<file path="src/rtl/uart_tx_scheduler.sv">
// uart_tx_scheduler: round-robin arbiter sharing one UART transmit line between
// NUM_REQ byte requesters. It latches the winning byte and sends an 8N1-style
// frame (start, DATA_W data bits LSB first, stop) using its own baud divider.
// Optional feature macro: UART_TX_PARITY_EN adds an even-parity bit after the
// data bits. While the parity bit is sent, state still reports DATA.
module uart_tx_scheduler #(
  parameter int NUM_REQ      = 4,
  parameter int CLKS_PER_BIT = 8,
  parameter int DATA_W       = 8,
  localparam int GW          = $clog2(NUM_REQ)
) (
  input  logic                      clk,
  input  logic                      rst_n,
  input  logic                      ena,
  input  logic [NUM_REQ-1:0]        req,
  input  logic [NUM_REQ*DATA_W-1:0] data_in,
  output logic [NUM_REQ-1:0]        ack,
  output logic                      tx,
  output logic                      busy,
  output logic [GW-1:0]             grant_id,
  output logic [1:0]                state
);

  localparam int BAUD_W = $clog2(CLKS_PER_BIT);
  localparam int BIT_W  = $clog2(DATA_W + 1);

  typedef enum logic [1:0] {
    IDLE  = 2'b00,
    START = 2'b01,
    DATA  = 2'b10,
    STOP  = 2'b11
  } state_t;

  state_t              state_r, state_nx;
  logic [BAUD_W-1:0]   baud_r, baud_nx;
  logic [BIT_W-1:0]    bit_r, bit_nx;
  logic [DATA_W-1:0]   shift_r, shift_nx;
  logic [GW-1:0]       ptr_r, ptr_nx;
  logic [GW-1:0]       grant_r, grant_nx;
  logic [NUM_REQ-1:0]  ack_r, ack_nx;
  logic                tx_r, tx_nx;
  logic                busy_r;
  logic                found;
  logic [GW-1:0]       winner;
  logic [GW-1:0]       cand;
  logic [DATA_W-1:0]   win_byte;
  logic                baud_end;
  logic                last_bit;
  logic                data_done;
`ifdef UART_TX_PARITY_EN
  logic                par_r, par_nx;
  logic                par_phase_r, par_phase_nx;
`endif

  assign baud_end = (baud_r == BAUD_W'(CLKS_PER_BIT - 1));
  assign last_bit = (bit_r == BIT_W'(DATA_W - 1));
`ifdef UART_TX_PARITY_EN
  assign data_done = last_bit && par_phase_r;
`else
  assign data_done = last_bit;
`endif

  // Round-robin search: first requester at or above the pointer, wrapping.
  always_comb begin
    found    = 1'b0;
    winner   = '0;
    cand     = '0;
    win_byte = '0;
    for (int i = 0; i < NUM_REQ; i++) begin
      cand = GW'((int'(ptr_r) + i) % NUM_REQ);
      if (!found && req[cand]) begin
        found  = 1'b1;
        winner = cand;
      end
    end
    for (int j = 0; j < NUM_REQ; j++) begin
      if (winner == GW'(j)) begin
        win_byte = data_in[j*DATA_W +: DATA_W];
      end
    end
  end

  // Frame state register; frozen while ena is low.
  always_ff @(posedge clk or negedge rst_n) begin
    if (!rst_n) begin
      state_r <= IDLE;
    end else if (ena) begin
      state_r <= state_nx;
    end else begin
      state_r <= state_r;
    end
  end

  // Next frame state: advance on bit boundaries only.
  always_comb begin
    state_nx = state_r;
    case (state_r)
      IDLE:    if (found) state_nx = START; else state_nx = IDLE;
      START:   if (baud_end) state_nx = DATA; else state_nx = START;
      DATA:    if (baud_end && data_done) state_nx = STOP; else state_nx = DATA;
      STOP:    if (baud_end) state_nx = IDLE; else state_nx = STOP;
      default: state_nx = IDLE;
    endcase
  end

  // Datapath next values: grant/latch in IDLE, then bit sequencing.
  always_comb begin
    tx_nx    = tx_r;
    baud_nx  = baud_r;
    bit_nx   = bit_r;
    shift_nx = shift_r;
    ptr_nx   = ptr_r;
    grant_nx = grant_r;
    ack_nx   = '0;
`ifdef UART_TX_PARITY_EN
    par_nx       = par_r;
    par_phase_nx = par_phase_r;
`endif
    case (state_r)
      IDLE: begin
        if (found) begin
          shift_nx = win_byte;
          grant_nx = winner;
          for (int j = 0; j < NUM_REQ; j++) begin
            ack_nx[j] = (winner == GW'(j));
          end
          ptr_nx  = GW'((int'(winner) + 1) % NUM_REQ);
          tx_nx   = 1'b0;
          baud_nx = '0;
`ifdef UART_TX_PARITY_EN
          par_nx       = ^win_byte;
          par_phase_nx = 1'b0;
`endif
        end else begin
          tx_nx = 1'b1;
        end
      end
      START: begin
        if (baud_end) begin
          tx_nx   = shift_r[0];
          baud_nx = '0;
          bit_nx  = '0;
        end else begin
          baud_nx = baud_r + BAUD_W'(1);
        end
      end
      DATA: begin
        if (baud_end) begin
          baud_nx = '0;
          if (last_bit) begin
`ifdef UART_TX_PARITY_EN
            if (!par_phase_r) begin
              par_phase_nx = 1'b1;
              tx_nx        = par_r;
            end else begin
              par_phase_nx = 1'b0;
              tx_nx        = 1'b1;
            end
`else
            tx_nx = 1'b1;
`endif
          end else begin
            shift_nx = shift_r >> 1;
            bit_nx   = bit_r + BIT_W'(1);
            tx_nx    = shift_r[1];
          end
        end else begin
          baud_nx = baud_r + BAUD_W'(1);
        end
      end
      STOP: begin
        if (baud_end) begin
          baud_nx = '0;
          tx_nx   = 1'b1;
        end else begin
          baud_nx = baud_r + BAUD_W'(1);
        end
      end
      default: begin
        tx_nx   = 1'b1;
        baud_nx = '0;
      end
    endcase
  end

  // Datapath registers; ack is cleared on every non-accepting edge.
  always_ff @(posedge clk or negedge rst_n) begin
    if (!rst_n) begin
      tx_r    <= 1'b1;
      busy_r  <= 1'b0;
      baud_r  <= '0;
      bit_r   <= '0;
      shift_r <= '0;
      ptr_r   <= '0;
      grant_r <= '0;
      ack_r   <= '0;
`ifdef UART_TX_PARITY_EN
      par_r       <= 1'b0;
      par_phase_r <= 1'b0;
`endif
    end else if (ena) begin
      tx_r    <= tx_nx;
      busy_r  <= (state_nx != IDLE);
      baud_r  <= baud_nx;
      bit_r   <= bit_nx;
      shift_r <= shift_nx;
      ptr_r   <= ptr_nx;
      grant_r <= grant_nx;
      ack_r   <= ack_nx;
`ifdef UART_TX_PARITY_EN
      par_r       <= par_nx;
      par_phase_r <= par_phase_nx;
`endif
    end else begin
      ack_r <= '0;
    end
  end

  assign tx       = tx_r;
  assign busy     = busy_r;
  assign grant_id = grant_r;
  assign ack      = ack_r;
  assign state    = state_r;

endmodule
</file>
<file path="config.mk">
export PLATFORM = asap7
export DESIGN_NAME = uart_tx_scheduler
export DESIGN_NICKNAME = d
export VERILOG_FILES = /design/src/rtl/uart_tx_scheduler.sv
export SDC_FILE = /design/constraint.sdc
export NUM_CORES = 1
export LEC_CHECK = 0
export ABC_CLOCK_PERIOD_IN_PS = 190
export BUFFER_PORTS_ARGS = -buffer_cell BUFx4_ASAP7_75t_R
export CAP_MARGIN = 20
export CORE_ASPECT_RATIO = 1.75
export CORE_MARGIN = 1.5
export CORE_UTILIZATION = 51
export CORNER = BC
export CTS_BUF_LIST = BUFx4_ASAP7_75t_R BUFx8_ASAP7_75t_R
export DETAILED_ROUTE_END_ITERATION = 8
export HOLD_SLACK_MARGIN = 2.0
export PLACE_DENSITY = 0.79
export REMOVE_ABC_BUFFERS = 1
export SYNTH_ARGS = -nofsm -noshare
export SYNTH_HDL_FRONTEND = slang
export SYNTH_SLANG_ARGS = --single-unit
</file>
<file path="constraint.sdc">
# times in ps, capacitances in fF
create_clock -name clk -period 190 [get_ports clk]
set_input_delay 19 -clock clk [delete_from_list [all_inputs] [get_ports clk]]
set_output_delay 19 -clock clk [all_outputs]
set_load 2 [all_outputs]
</file>
<file path="asap7_excerpts/config.mk">
# From asap7/config.mk (excerpt)
# The design's config.mk overrides what is set with ?=.
export DONT_USE_CELLS          = *x1p*_ASAP7* *xp*_ASAP7*
export DONT_USE_CELLS          += SDF* ICG*
export MIN_ROUTING_LAYER       ?= M2
export MIN_CLK_ROUTING_LAYER   ?= M4
export MAX_ROUTING_LAYER       ?= M7
</file>
<file path="asap7_excerpts/tech.lef">
# From asap7/lef/asap7_tech_1x_201209.lef (excerpt)
LAYER M1
  TYPE ROUTING ;
  DIRECTION VERTICAL ;
  PITCH 0.036 ;
  WIDTH 0.018 ;
END M1
LAYER M2
  TYPE ROUTING ;
  DIRECTION HORIZONTAL ;
  WIDTH 0.018 ;
  PITCH 0.045 0.036 ;
END M2
LAYER M3
  TYPE ROUTING ;
  DIRECTION VERTICAL ;
  PITCH 0.036 ;
  WIDTH 0.018 ;
END M3
LAYER M4
  TYPE ROUTING ;
  DIRECTION HORIZONTAL ;
  PITCH 0.048 ;
  WIDTH 0.024 ;
END M4
LAYER M5
  TYPE ROUTING ;
  DIRECTION VERTICAL ;
  PITCH 0.048 ;
  WIDTH 0.024 ;
END M5
LAYER M6
  TYPE ROUTING ;
  DIRECTION HORIZONTAL ;
  PITCH 0.064 ;
  WIDTH 0.032 ;
END M6
LAYER M7
  TYPE ROUTING ;
  DIRECTION VERTICAL ;
  PITCH 0.064 ;
  WIDTH 0.032 ;
  TYPE ROUTING ;
  DIRECTION VERTICAL ;
END M7
# From asap7/lef/asap7sc7p5t_28_R_1x_220121a.lef (excerpt)
SITE asap7sc7p5t
  CLASS CORE ;
  SIZE 0.054 BY 0.270 ;
END asap7sc7p5t
</file>
<file path="asap7_excerpts/setRC.tcl">
# From asap7/setRC.tcl (excerpt)
# Resistance in kohm and capacitance in fF, per um of wire. Final timing uses extracted values instead.
set_layer_rc -layer M2 -resistance 4.62311E-02 -capacitance 1.84542E-01
set_layer_rc -layer M3 -resistance 3.63251E-02 -capacitance 1.53955E-01
set_layer_rc -layer M4 -resistance 2.03083E-02 -capacitance 1.89434E-01
set_layer_rc -layer M5 -resistance 1.93005E-02 -capacitance 1.71593E-01
set_layer_rc -layer M6 -resistance 1.18619E-02 -capacitance 1.76146E-01
set_layer_rc -layer M7 -resistance 1.25311E-02 -capacitance 1.47030E-01
set_wire_rc -signal -resistance 3.23151E-02 -capacitance 1.73323E-01
set_wire_rc -clock -resistance 5.13971E-02 -capacitance 1.44549E-01
</file>
<file path="asap7_excerpts/cells.lib">
/* An excerpt, not the whole library; the values are those that the flow read. Cells: for some kinds
   of gate, the type with the most total area after synthesis. Some cells of the worst setup path
   after layout are included. Delay tables are given for some arcs of that path, cut to the rows and
   columns near its slews and loads. Where several tables fit an arc's edges, the slowest sets its
   delay; tables that set no delay on this path are left out. The other tables are samples, cut to
   their first index points. Units and nominal conditions, the same in each file, are given once.
   Other cells, attributes and tables are omitted. */
/* asap7/lib/NLDM/asap7sc7p5t_AO_RVT_FF_nldm_211120.lib.gz */
library (asap7sc7p5t_AO_RVT_FF_nldm_211120) {
  delay_model : table_lookup;
  capacitive_load_unit (1,ff);
  leakage_power_unit : "1pW";
  time_unit : "1ps";
  voltage_unit : "1V";
  input_threshold_pct_fall : 50;
  input_threshold_pct_rise : 50;
  nom_temperature : 0;
  nom_voltage : 0.77;
  output_threshold_pct_fall : 50;
  output_threshold_pct_rise : 50;
  slew_lower_threshold_pct_fall : 10;
  slew_lower_threshold_pct_rise : 10;
  slew_upper_threshold_pct_fall : 90;
  slew_upper_threshold_pct_rise : 90;
  operating_conditions (PVT_0P77V_0C) {
    process : 1;
    temperature : 0;
    voltage : 0.77;
  }
  lu_table_template (delay_template_7x7_x1) {
    variable_1 : input_net_transition;
    variable_2 : total_output_net_capacitance;
  }
  power_lut_template (power_template_7x7_x1) {
    variable_1 : input_transition_time;
    variable_2 : total_output_net_capacitance;
  }
  cell (AO21x1_ASAP7_75t_R) {
    area : 0.08748;
    leakage_power () {
      value : 82.0151;
    }
    pin (Y) {
      direction : output;
      function : "(A1 * A2) + (B)";
      internal_power () {
        related_pin : "B";
        when : "(!A1 * !A2)";
        rise_power (power_template_7x7_x1) {
          index_1 ("5, 10, 20");
          index_2 ("0.72, 1.44, 2.88");
          values ( \
            "0.124563, 0.130423, 0.135505", \
            "0.118582, 0.123404, 0.128664", \
            "0.11508, 0.119451, 0.125006" \
          );
        }
      }
    }
    pin (A1) {
      direction : input;
      capacitance : 0.620008;
      rise_capacitance : 0.620008;
      fall_capacitance : 0.611597;
    }
    pin (A2) {
      direction : input;
      capacitance : 0.634173;
      rise_capacitance : 0.634173;
      fall_capacitance : 0.634001;
    }
    pin (B) {
      direction : input;
      capacitance : 0.634463;
      rise_capacitance : 0.626818;
      fall_capacitance : 0.634463;
    }
  }
  cell (AO221x2_ASAP7_75t_R) {
    area : 0.16038;
    pin (Y) {
      direction : output;
      function : "(A1 * A2) + (B1 * B2) + (C)";
      timing () {
        related_pin : "C";
        timing_sense : positive_unate;
        timing_type : combinational;
        when : "(A1 * !A2 * B1 * !B2)";
        cell_fall (delay_template_7x7_x1) {
          index_1 ("5, 10, 20");
          index_2 ("2.88, 5.76");
          values ( \
            "28.5583, 33.2913", \
            "29.6882, 34.4328", \
            "31.9456, 36.6931" \
          );
        }
      }
    }
    pin (A1) {
      direction : input;
      capacitance : 0.523944;
      rise_capacitance : 0.516695;
      fall_capacitance : 0.523944;
    }
    pin (A2) {
      direction : input;
      capacitance : 0.489429;
      rise_capacitance : 0.487333;
      fall_capacitance : 0.489429;
    }
    pin (B1) {
      direction : input;
      capacitance : 0.570629;
      rise_capacitance : 0.570541;
      fall_capacitance : 0.570629;
    }
    pin (B2) {
      direction : input;
      capacitance : 0.537131;
      rise_capacitance : 0.537131;
      fall_capacitance : 0.532441;
    }
    pin (C) {
      direction : input;
      capacitance : 0.533998;
      rise_capacitance : 0.526702;
      fall_capacitance : 0.533998;
    }
  }
}
/* asap7/lib/NLDM/asap7sc7p5t_INVBUF_RVT_FF_nldm_220122.lib.gz */
library (asap7sc7p5t_INVBUF_RVT_FF_nldm_211120) {
  lu_table_template (delay_template_7x7_x1) {
    variable_1 : input_net_transition;
    variable_2 : total_output_net_capacitance;
  }
  cell (BUFx6f_ASAP7_75t_R) {
    area : 0.1458;
    pin (Y) {
      direction : output;
      function : "A";
      timing () {
        related_pin : "A";
        timing_sense : positive_unate;
        timing_type : combinational;
        cell_rise (delay_template_7x7_x1) {
          index_1 ("5, 10, 20");
          index_2 ("5.76, 11.52");
          values ( \
            "12.8783, 15.8158", \
            "14.4453, 17.3573", \
            "17.0001, 19.9247" \
          );
        }
      }
    }
    pin (A) {
      direction : input;
      capacitance : 1.33316;
      rise_capacitance : 1.33316;
      fall_capacitance : 1.32962;
    }
  }
}
/* asap7/lib/NLDM/asap7sc7p5t_OA_RVT_FF_nldm_211120.lib.gz */
library (asap7sc7p5t_OA_RVT_FF_nldm_211120) {
  lu_table_template (delay_template_7x7_x1) {
    variable_1 : input_net_transition;
    variable_2 : total_output_net_capacitance;
  }
  cell (OA211x2_ASAP7_75t_R) {
    area : 0.11664;
    leakage_power () {
      value : 109.87;
    }
    pin (Y) {
      direction : output;
      function : "(A1 * B * C) + (A2 * B * C)";
      timing () {
        related_pin : "B";
        timing_sense : positive_unate;
        timing_type : combinational;
        when : "(A1 * A2 * C)";
        cell_fall (delay_template_7x7_x1) {
          index_1 ("10, 20, 40");
          index_2 ("1.44, 2.88, 5.76");
          values ( \
            "27.1545, 30.0301, 34.6137", \
            "30.2822, 33.1619, 37.7473", \
            "37.2423, 40.0897, 44.6696" \
          );
        }
      }
    }
    pin (A1) {
      direction : input;
      capacitance : 0.541166;
      rise_capacitance : 0.536639;
      fall_capacitance : 0.541166;
    }
    pin (A2) {
      direction : input;
      capacitance : 0.570419;
      rise_capacitance : 0.570067;
      fall_capacitance : 0.570419;
    }
    pin (B) {
      direction : input;
      capacitance : 0.437017;
      rise_capacitance : 0.437017;
      fall_capacitance : 0.430291;
    }
    pin (C) {
      direction : input;
      capacitance : 0.447261;
      rise_capacitance : 0.447261;
      fall_capacitance : 0.439142;
    }
  }
  cell (OA21x2_ASAP7_75t_R) {
    area : 0.10206;
    pin (Y) {
      direction : output;
      function : "(A1 * B) + (A2 * B)";
      timing () {
        related_pin : "A2";
        timing_sense : positive_unate;
        timing_type : combinational;
        cell_fall (delay_template_7x7_x1) {
          index_1 ("5, 10, 20");
          index_2 ("1.44, 2.88");
          values ( \
            "16.8908, 19.3758", \
            "18.2879, 20.7219", \
            "21.2878, 23.7336" \
          );
        }
      }
    }
    pin (A1) {
      direction : input;
      capacitance : 0.618357;
      rise_capacitance : 0.61012;
      fall_capacitance : 0.618357;
    }
    pin (A2) {
      direction : input;
      capacitance : 0.64849;
      rise_capacitance : 0.64849;
      fall_capacitance : 0.648421;
    }
    pin (B) {
      direction : input;
      capacitance : 0.636321;
      rise_capacitance : 0.636321;
      fall_capacitance : 0.629252;
    }
  }
}
/* asap7/lib/NLDM/asap7sc7p5t_SEQ_RVT_FF_nldm_220123.lib */
library (asap7sc7p5t_SEQ_RVT_FF_nldm_220123) {
  lu_table_template (delay_template_7x7) {
    variable_1 : input_net_transition;
    variable_2 : total_output_net_capacitance;
  }
  power_lut_template (passive_power_template_7x1) {
    variable_1 : input_transition_time;
  }
  cell (DFFASRHQNx1_ASAP7_75t_R) {
    area : 0.37908;
    leakage_power () {
      value : 190.671;
    }
    pin (QN) {
      direction : output;
      function : "IQN";
      timing () {
        related_pin : "CLK";
        timing_sense : non_unate;
        timing_type : rising_edge;
        cell_rise (delay_template_7x7) {
          index_1 ("20, 40");
          index_2 ("0.72, 1.44");
          values ( \
            "41.1668, 44.7092", \
            "45.1073, 48.6359" \
          );
        }
      }
    }
    pin (CLK) {
      direction : input;
      capacitance : 0.503152;
      rise_capacitance : 0.503152;
      fall_capacitance : 0.502958;
      internal_power () {
        when : "(!D * !RESETN * !SETN * !QN)";
        rise_power (passive_power_template_7x1) {
          index_1 ("5, 10");
          values ( \
            "0.3345, 0.32966" \
          );
        }
      }
    }
    pin (D) {
      direction : input;
      capacitance : 0.623429;
      rise_capacitance : 0.623429;
      fall_capacitance : 0.620511;
    }
    pin (RESETN) {
      direction : input;
      capacitance : 0.802909;
      rise_capacitance : 0.802909;
      fall_capacitance : 0.800303;
    }
    pin (SETN) {
      direction : input;
      capacitance : 1.16446;
      rise_capacitance : 1.16211;
      fall_capacitance : 1.16446;
    }
    ff (IQN,IQNN) {
      clear : "!SETN";
      clocked_on : "CLK";
      next_state : "!D";
      preset : "!RESETN";
    }
  }
}
</file>
* Cells and area after synthesis, for the excerpt's cell types
** Cells by type
- DFFASRHQNx1 :: number 27, area 10.235 um^2
- AO21x1 :: number 28, area 2.449 um^2
- OA211x2 :: number 18, area 2.100 um^2
- OA21x2 :: number 12, area 1.225 um^2
- BUFx6f :: number 1, area 0.146 um^2
- other types (28) :: number 127, area 11.474 um^2
- total :: number 213, area 27.629 um^2

* Cell delays on the worst setup path of the routed design
Loads are pin plus wire capacitance. Wire resistance can move a delay away from a plain table lookup.
** Start of the path
- Path kind :: flip-flop to flip-flop
- Launch clock arrival :: 41.2 ps
** Arc by arc
- DFFASRHQNx1 :: pins CLK to QN, edge in and out rise to rise, wire delay to the input 0.0 ps, input transition 21.2 ps, fanout 1, load 1.42 fF, arc delay 44.8 ps, output arrival 86.0 ps
- BUFx6f :: pins A to Y, edge in and out rise to rise, wire delay to the input 0.1 ps, input transition 18.1 ps, fanout 7, load 8.15 fF, arc delay 17.4 ps, output arrival 103.5 ps
- OAI21x1 :: pins B to Y, edge in and out rise to fall, wire delay to the input 0.8 ps, input transition 12.4 ps, fanout 2, load 1.75 fF, arc delay 10.6 ps, output arrival 114.9 ps
- AO221x2 :: pins C to Y, edge in and out fall to fall, wire delay to the input 0.1 ps, input transition 13.3 ps, fanout 5, load 3.23 fF, arc delay 30.9 ps, output arrival 145.9 ps
- OA211x2 :: pins B to Y, edge in and out fall to fall, wire delay to the input 0.3 ps, input transition 15.2 ps, fanout 1, load 0.71 fF, arc delay 27.3 ps, output arrival 173.5 ps
- OA21x2 :: pins A2 to Y, edge in and out fall to fall, wire delay to the input 0.1 ps, input transition 9.3 ps, fanout 1, load 0.93 fF, arc delay 17.2 ps, output arrival 190.7 ps
- OA211x2 :: pins A2 to Y, edge in and out fall to fall, wire delay to the input 0.1 ps, input transition 6.7 ps, fanout 1, load 0.70 fF, arc delay 21.3 ps, output arrival 212.1 ps
- AO21x2 :: pins B to Y, edge in and out fall to fall, wire delay to the input 0.1 ps, input transition 9.2 ps, fanout 1, load 0.71 fF, arc delay 17.9 ps, output arrival 230.0 ps
** End of the path
- Data arrival time :: 230.1 ps
- Required time :: 228.8 ps
- Setup slack :: -1.3 ps

==> flow_summary_export.csv <==
group,metric,value,unit
status,status,"finished, violations left",
status,violations,"setup timing",
setup_path,worst-path-buf-inv,1,
logic_synthesis,syn_inst,213,
route,wl_m4,71,µm
cts,cts-root-buf,"BUFx4",
cts,clock_path_buffers,2,
logic_synthesis,synth_top_area_share,37.0,%
power,combPwrFrac,66.3,%
route,routedWlPerCell,1.72,µm
route,ant_nets,0,
logic_synthesis,postSynth.asyncResetShare,100,%
power,p_int,0.000909,W
logic_synthesis,yosysWarnings,1,
grt,grtUsagem3,18.0,%
logic_synthesis,synth-seq-area-share,37.0,%
route,drt_iter0_markers,46,
setup_path,path_cells,"BUFx6f -> OAI21x1 -> AO221x2 -> OA211x2 -> OA21x2 -> OA211x2 -> AO21x2",
setup_path,crit_type,"flip-flop to flip-flop",
sta,hold_violations,0,
power,clkPwrFrac,7.1,%
grt,overflow,0,
cts,path_clk_slew,21,ps
logic_synthesis,synth_common_cells,"28 x AO21x1, 27 x DFFASRHQNx1, 25 x INVx1, 18 x OA211x2, 14 x AND3x1",
floorplan,io_pins,49,
setup_path,start_kind,"flip-flop",
logic_synthesis,ys_seq_elements,27,
setup_path,crit_fanout,7,
placement,routabilityCongestion,0.520,
route,viasPerCell,6.22,
logic_synthesis,avgSynthCellArea,0.130,µm²
grt,grt_pass1_vias,2413,
cts,tritoncts,"done",
logic_synthesis,ys_top_cells_by_area,"DFFASRHQNx1 37%, AO21x1 8.9%, OA211x2 7.6%",
floorplan,initial_core_util,53.1,%
final_layout,drive_gt1_share,48.1,%
power,switchingPower,0.000552,W
power,power_density,37400,nW/µm²
floorplan,die_w,8.56,µm
route,vias,2415,
logic_synthesis,synth_area,27.6,µm²
sta,fmax,5230,MHz
placement,dp.cells,371,
sta,slew_headroom,71.0,%
setup_path,arrival,230,ps
setup_path,crit_required,229,ps
final_layout,diodes,0,
final_layout,nets,358,
setup_path,crit_path_start,"ptr_r[1]",
sta,setup_slack,-1.26,ps
floorplan,die_area,109,µm²
route,drt_first_pass_iters,4,
cts,insertion_delay,42,ps
setup_path,worst_setup_path_end_kind,"flip-flop",
placement,dp_hpwl,522,µm
power,ir_drop,16400,µV
grt,use_m4,3.13,%
cts,htree_levels,1,
sta,grt_setup_unrepaired,"true",
power,swShare,37.8,%
sta,maxSlewViolCount,0,
cts,cts_buffers,3,
logic_synthesis,ys.flop_type,"DFFASRHQNx1",
sta,finalSetupTns,-3.16,ps
grt,grt-busiest-layer,"M3",
sta,period_minus_slack,191,ps
final_layout,fin_cells,388,
run,cap_violations,0,
setup_path,crit_family,"compound AO/OA/AOI/OAI gates",
grt,grt_pass1_wl,1080,µm
logic_synthesis,synth_cell_types,33,
sta,setup_viol,6,
floorplan,fp.coreArea,52.1,µm²
setup_path,path_common_cell,"OA211x2",
sta,tightest_slew,92.7,ps
cts,cts.sinks,27,
power,p_leak,21.5,nW
floorplan,core.rowCount,35,
route,m2_length,194,µm
placement,io_buffers,48,
setup_path,max_stage_delay,45,ps
setup_path,cp_slowest_cell,"DFFASRHQNx1",
route,routed_wirelength,668,µm
final_layout,area_growth,41.4,%
final_layout,finish.utilization,75.1,%
logic_synthesis,yosysMostFrequentCell,"AO21x1",
floorplan,dieHeight,12.7,µm
sta,post-route-period-util,101,%
power,seqPwrFrac,26.6,%
sta,clock_skew,3.61,ps
grt,track_usage,7.42,%
route,drc,0,
logic_synthesis,yosysTopAreaCell,"DFFASRHQNx1",
grt,grt_max_degree,28,
grt,grt_use_m2,12.1,%
route,wl_m3,376,µm
worst_hold_path,hold_path.class,"primary input to asynchronous set/reset pin",
setup_path,r2r_start,"ptr_r[1]",
cells in the final DEF, fill, tap and decap left out, types with 5 or more instances in the layout:
cell	netlist	final
BUFx6f	1	5
AO21x1	28	27
OA21x2	12	14
DFFASRHQNx1	27	27
OAI21x1	9	9
OR3x1	7	6
BUFx4	0	51
NAND2x1	10	10
TIEHIx1	1	27
AND2x2	13	11
INVx1	25	24
AND3x1	14	14
BUFx3	4	28
OR4x1	5	5
OA211x2	18	18
registers in the layout (all words and copies together) (netlist names):
| name | cells |
|---|---|
| shift_r | 8 |
| bit_r | 4 |
| ack | 4 |
| tx | 1 |
| state | 2 |
| baud_r | 3 |
| busy | 1 |
| grant_id | 2 |
| ptr_r | 2 |
layer usage:
metal,part of all wire (%),up-vias
M7,0,-
M6,0,0
M5,3.7,0
M4,11,30
M3,56,127
M2,29,1306
M1,-,952
what timing repair did:
action                                  CTS  global route
hold buffers                              3             0
gates resized for setup                   3             5
pin swaps                                 0             8
endpoints found under the setup margin   14            12
setup buffers                             4             2
endpoints found under the hold margin    28             0
cloned                                    3             1
cell type report:
cell class	instances	area (µm²)
inverters	26	1.17
tie cells	27	1.18
clock inverters	1	0.0583
well taps	70	2.04
fillers	288	13.0
repair buffers	84	8.30
flip-flops and latches	27	10.2
clock buffers	3	0.306
multi-input cells	150	15.8
power groups by stage:
stage	clock [W]	combinational (W)	sequential, W
5_1_grt	0.000112	0.00100	0.000395
6_report	0.000104	0.000968	0.000388
2_1_floorplan	0	0.000577	0.000438
3_5_place_dp	0	0.000874	0.000410
4_1_cts	0.000106	0.000944	0.000390
3_3_place_gp	0	0.000869	0.000409
per-stage QoR:
| stage | total power, W | setup slack, ps | hold WS (ps) | area, µm² |
|---|---|---|---|---|
| 5_1_grt | 0.00151 | -4.37 | 15.0 | 39.1 |
| 2_1_floorplan | 0.00101 | -39.5 | -6.79 | 27.7 |
| 6_report | 0.00146 | -1.26 | 13.5 | 39.1 |
| 3_5_place_dp | 0.00128 | -7.44 | 28.1 | 37.2 |
| 3_3_place_gp | 0.00128 | -5.53 | 27.7 | 37.2 |
| 4_1_cts | 0.00144 | 0.150 | 13.7 | 38.7 |
final timing paths:
check / slack (ps) / endpoint / cells past startpoint
worst max register to register: -1 / shift_r[6] / 7
worst min-delay path: 13 / ptr_r[1] / 3
worst min register to register: 38 / bit_r[3] / 1
min in group clk: 16 / state[0] / 3
max in group asynchronous: 137 / tx / 3
worst max-delay path: -1 / shift_r[6] / 7
worst reg2reg max path: cells and delay by family (launching register included):
family | cells | stage delay [ps]
AO/OA/AOI/OAI | 6 | 127
buffers and inverters | 1 | 18
flip-flops | 1 | 45
kinds of logic after synthesis:
logic type	after synthesis	synth area share [%]
and+or+nand+nor	59	19.7
buffers and inverters	39	8.07
AOI/OAI and AO/OA	85	33.9
xor gates and xnor gates	2	1.16
other	1	0.158
DFF	27	37.0
Note: power is estimated with default switching activity, not from simulation.
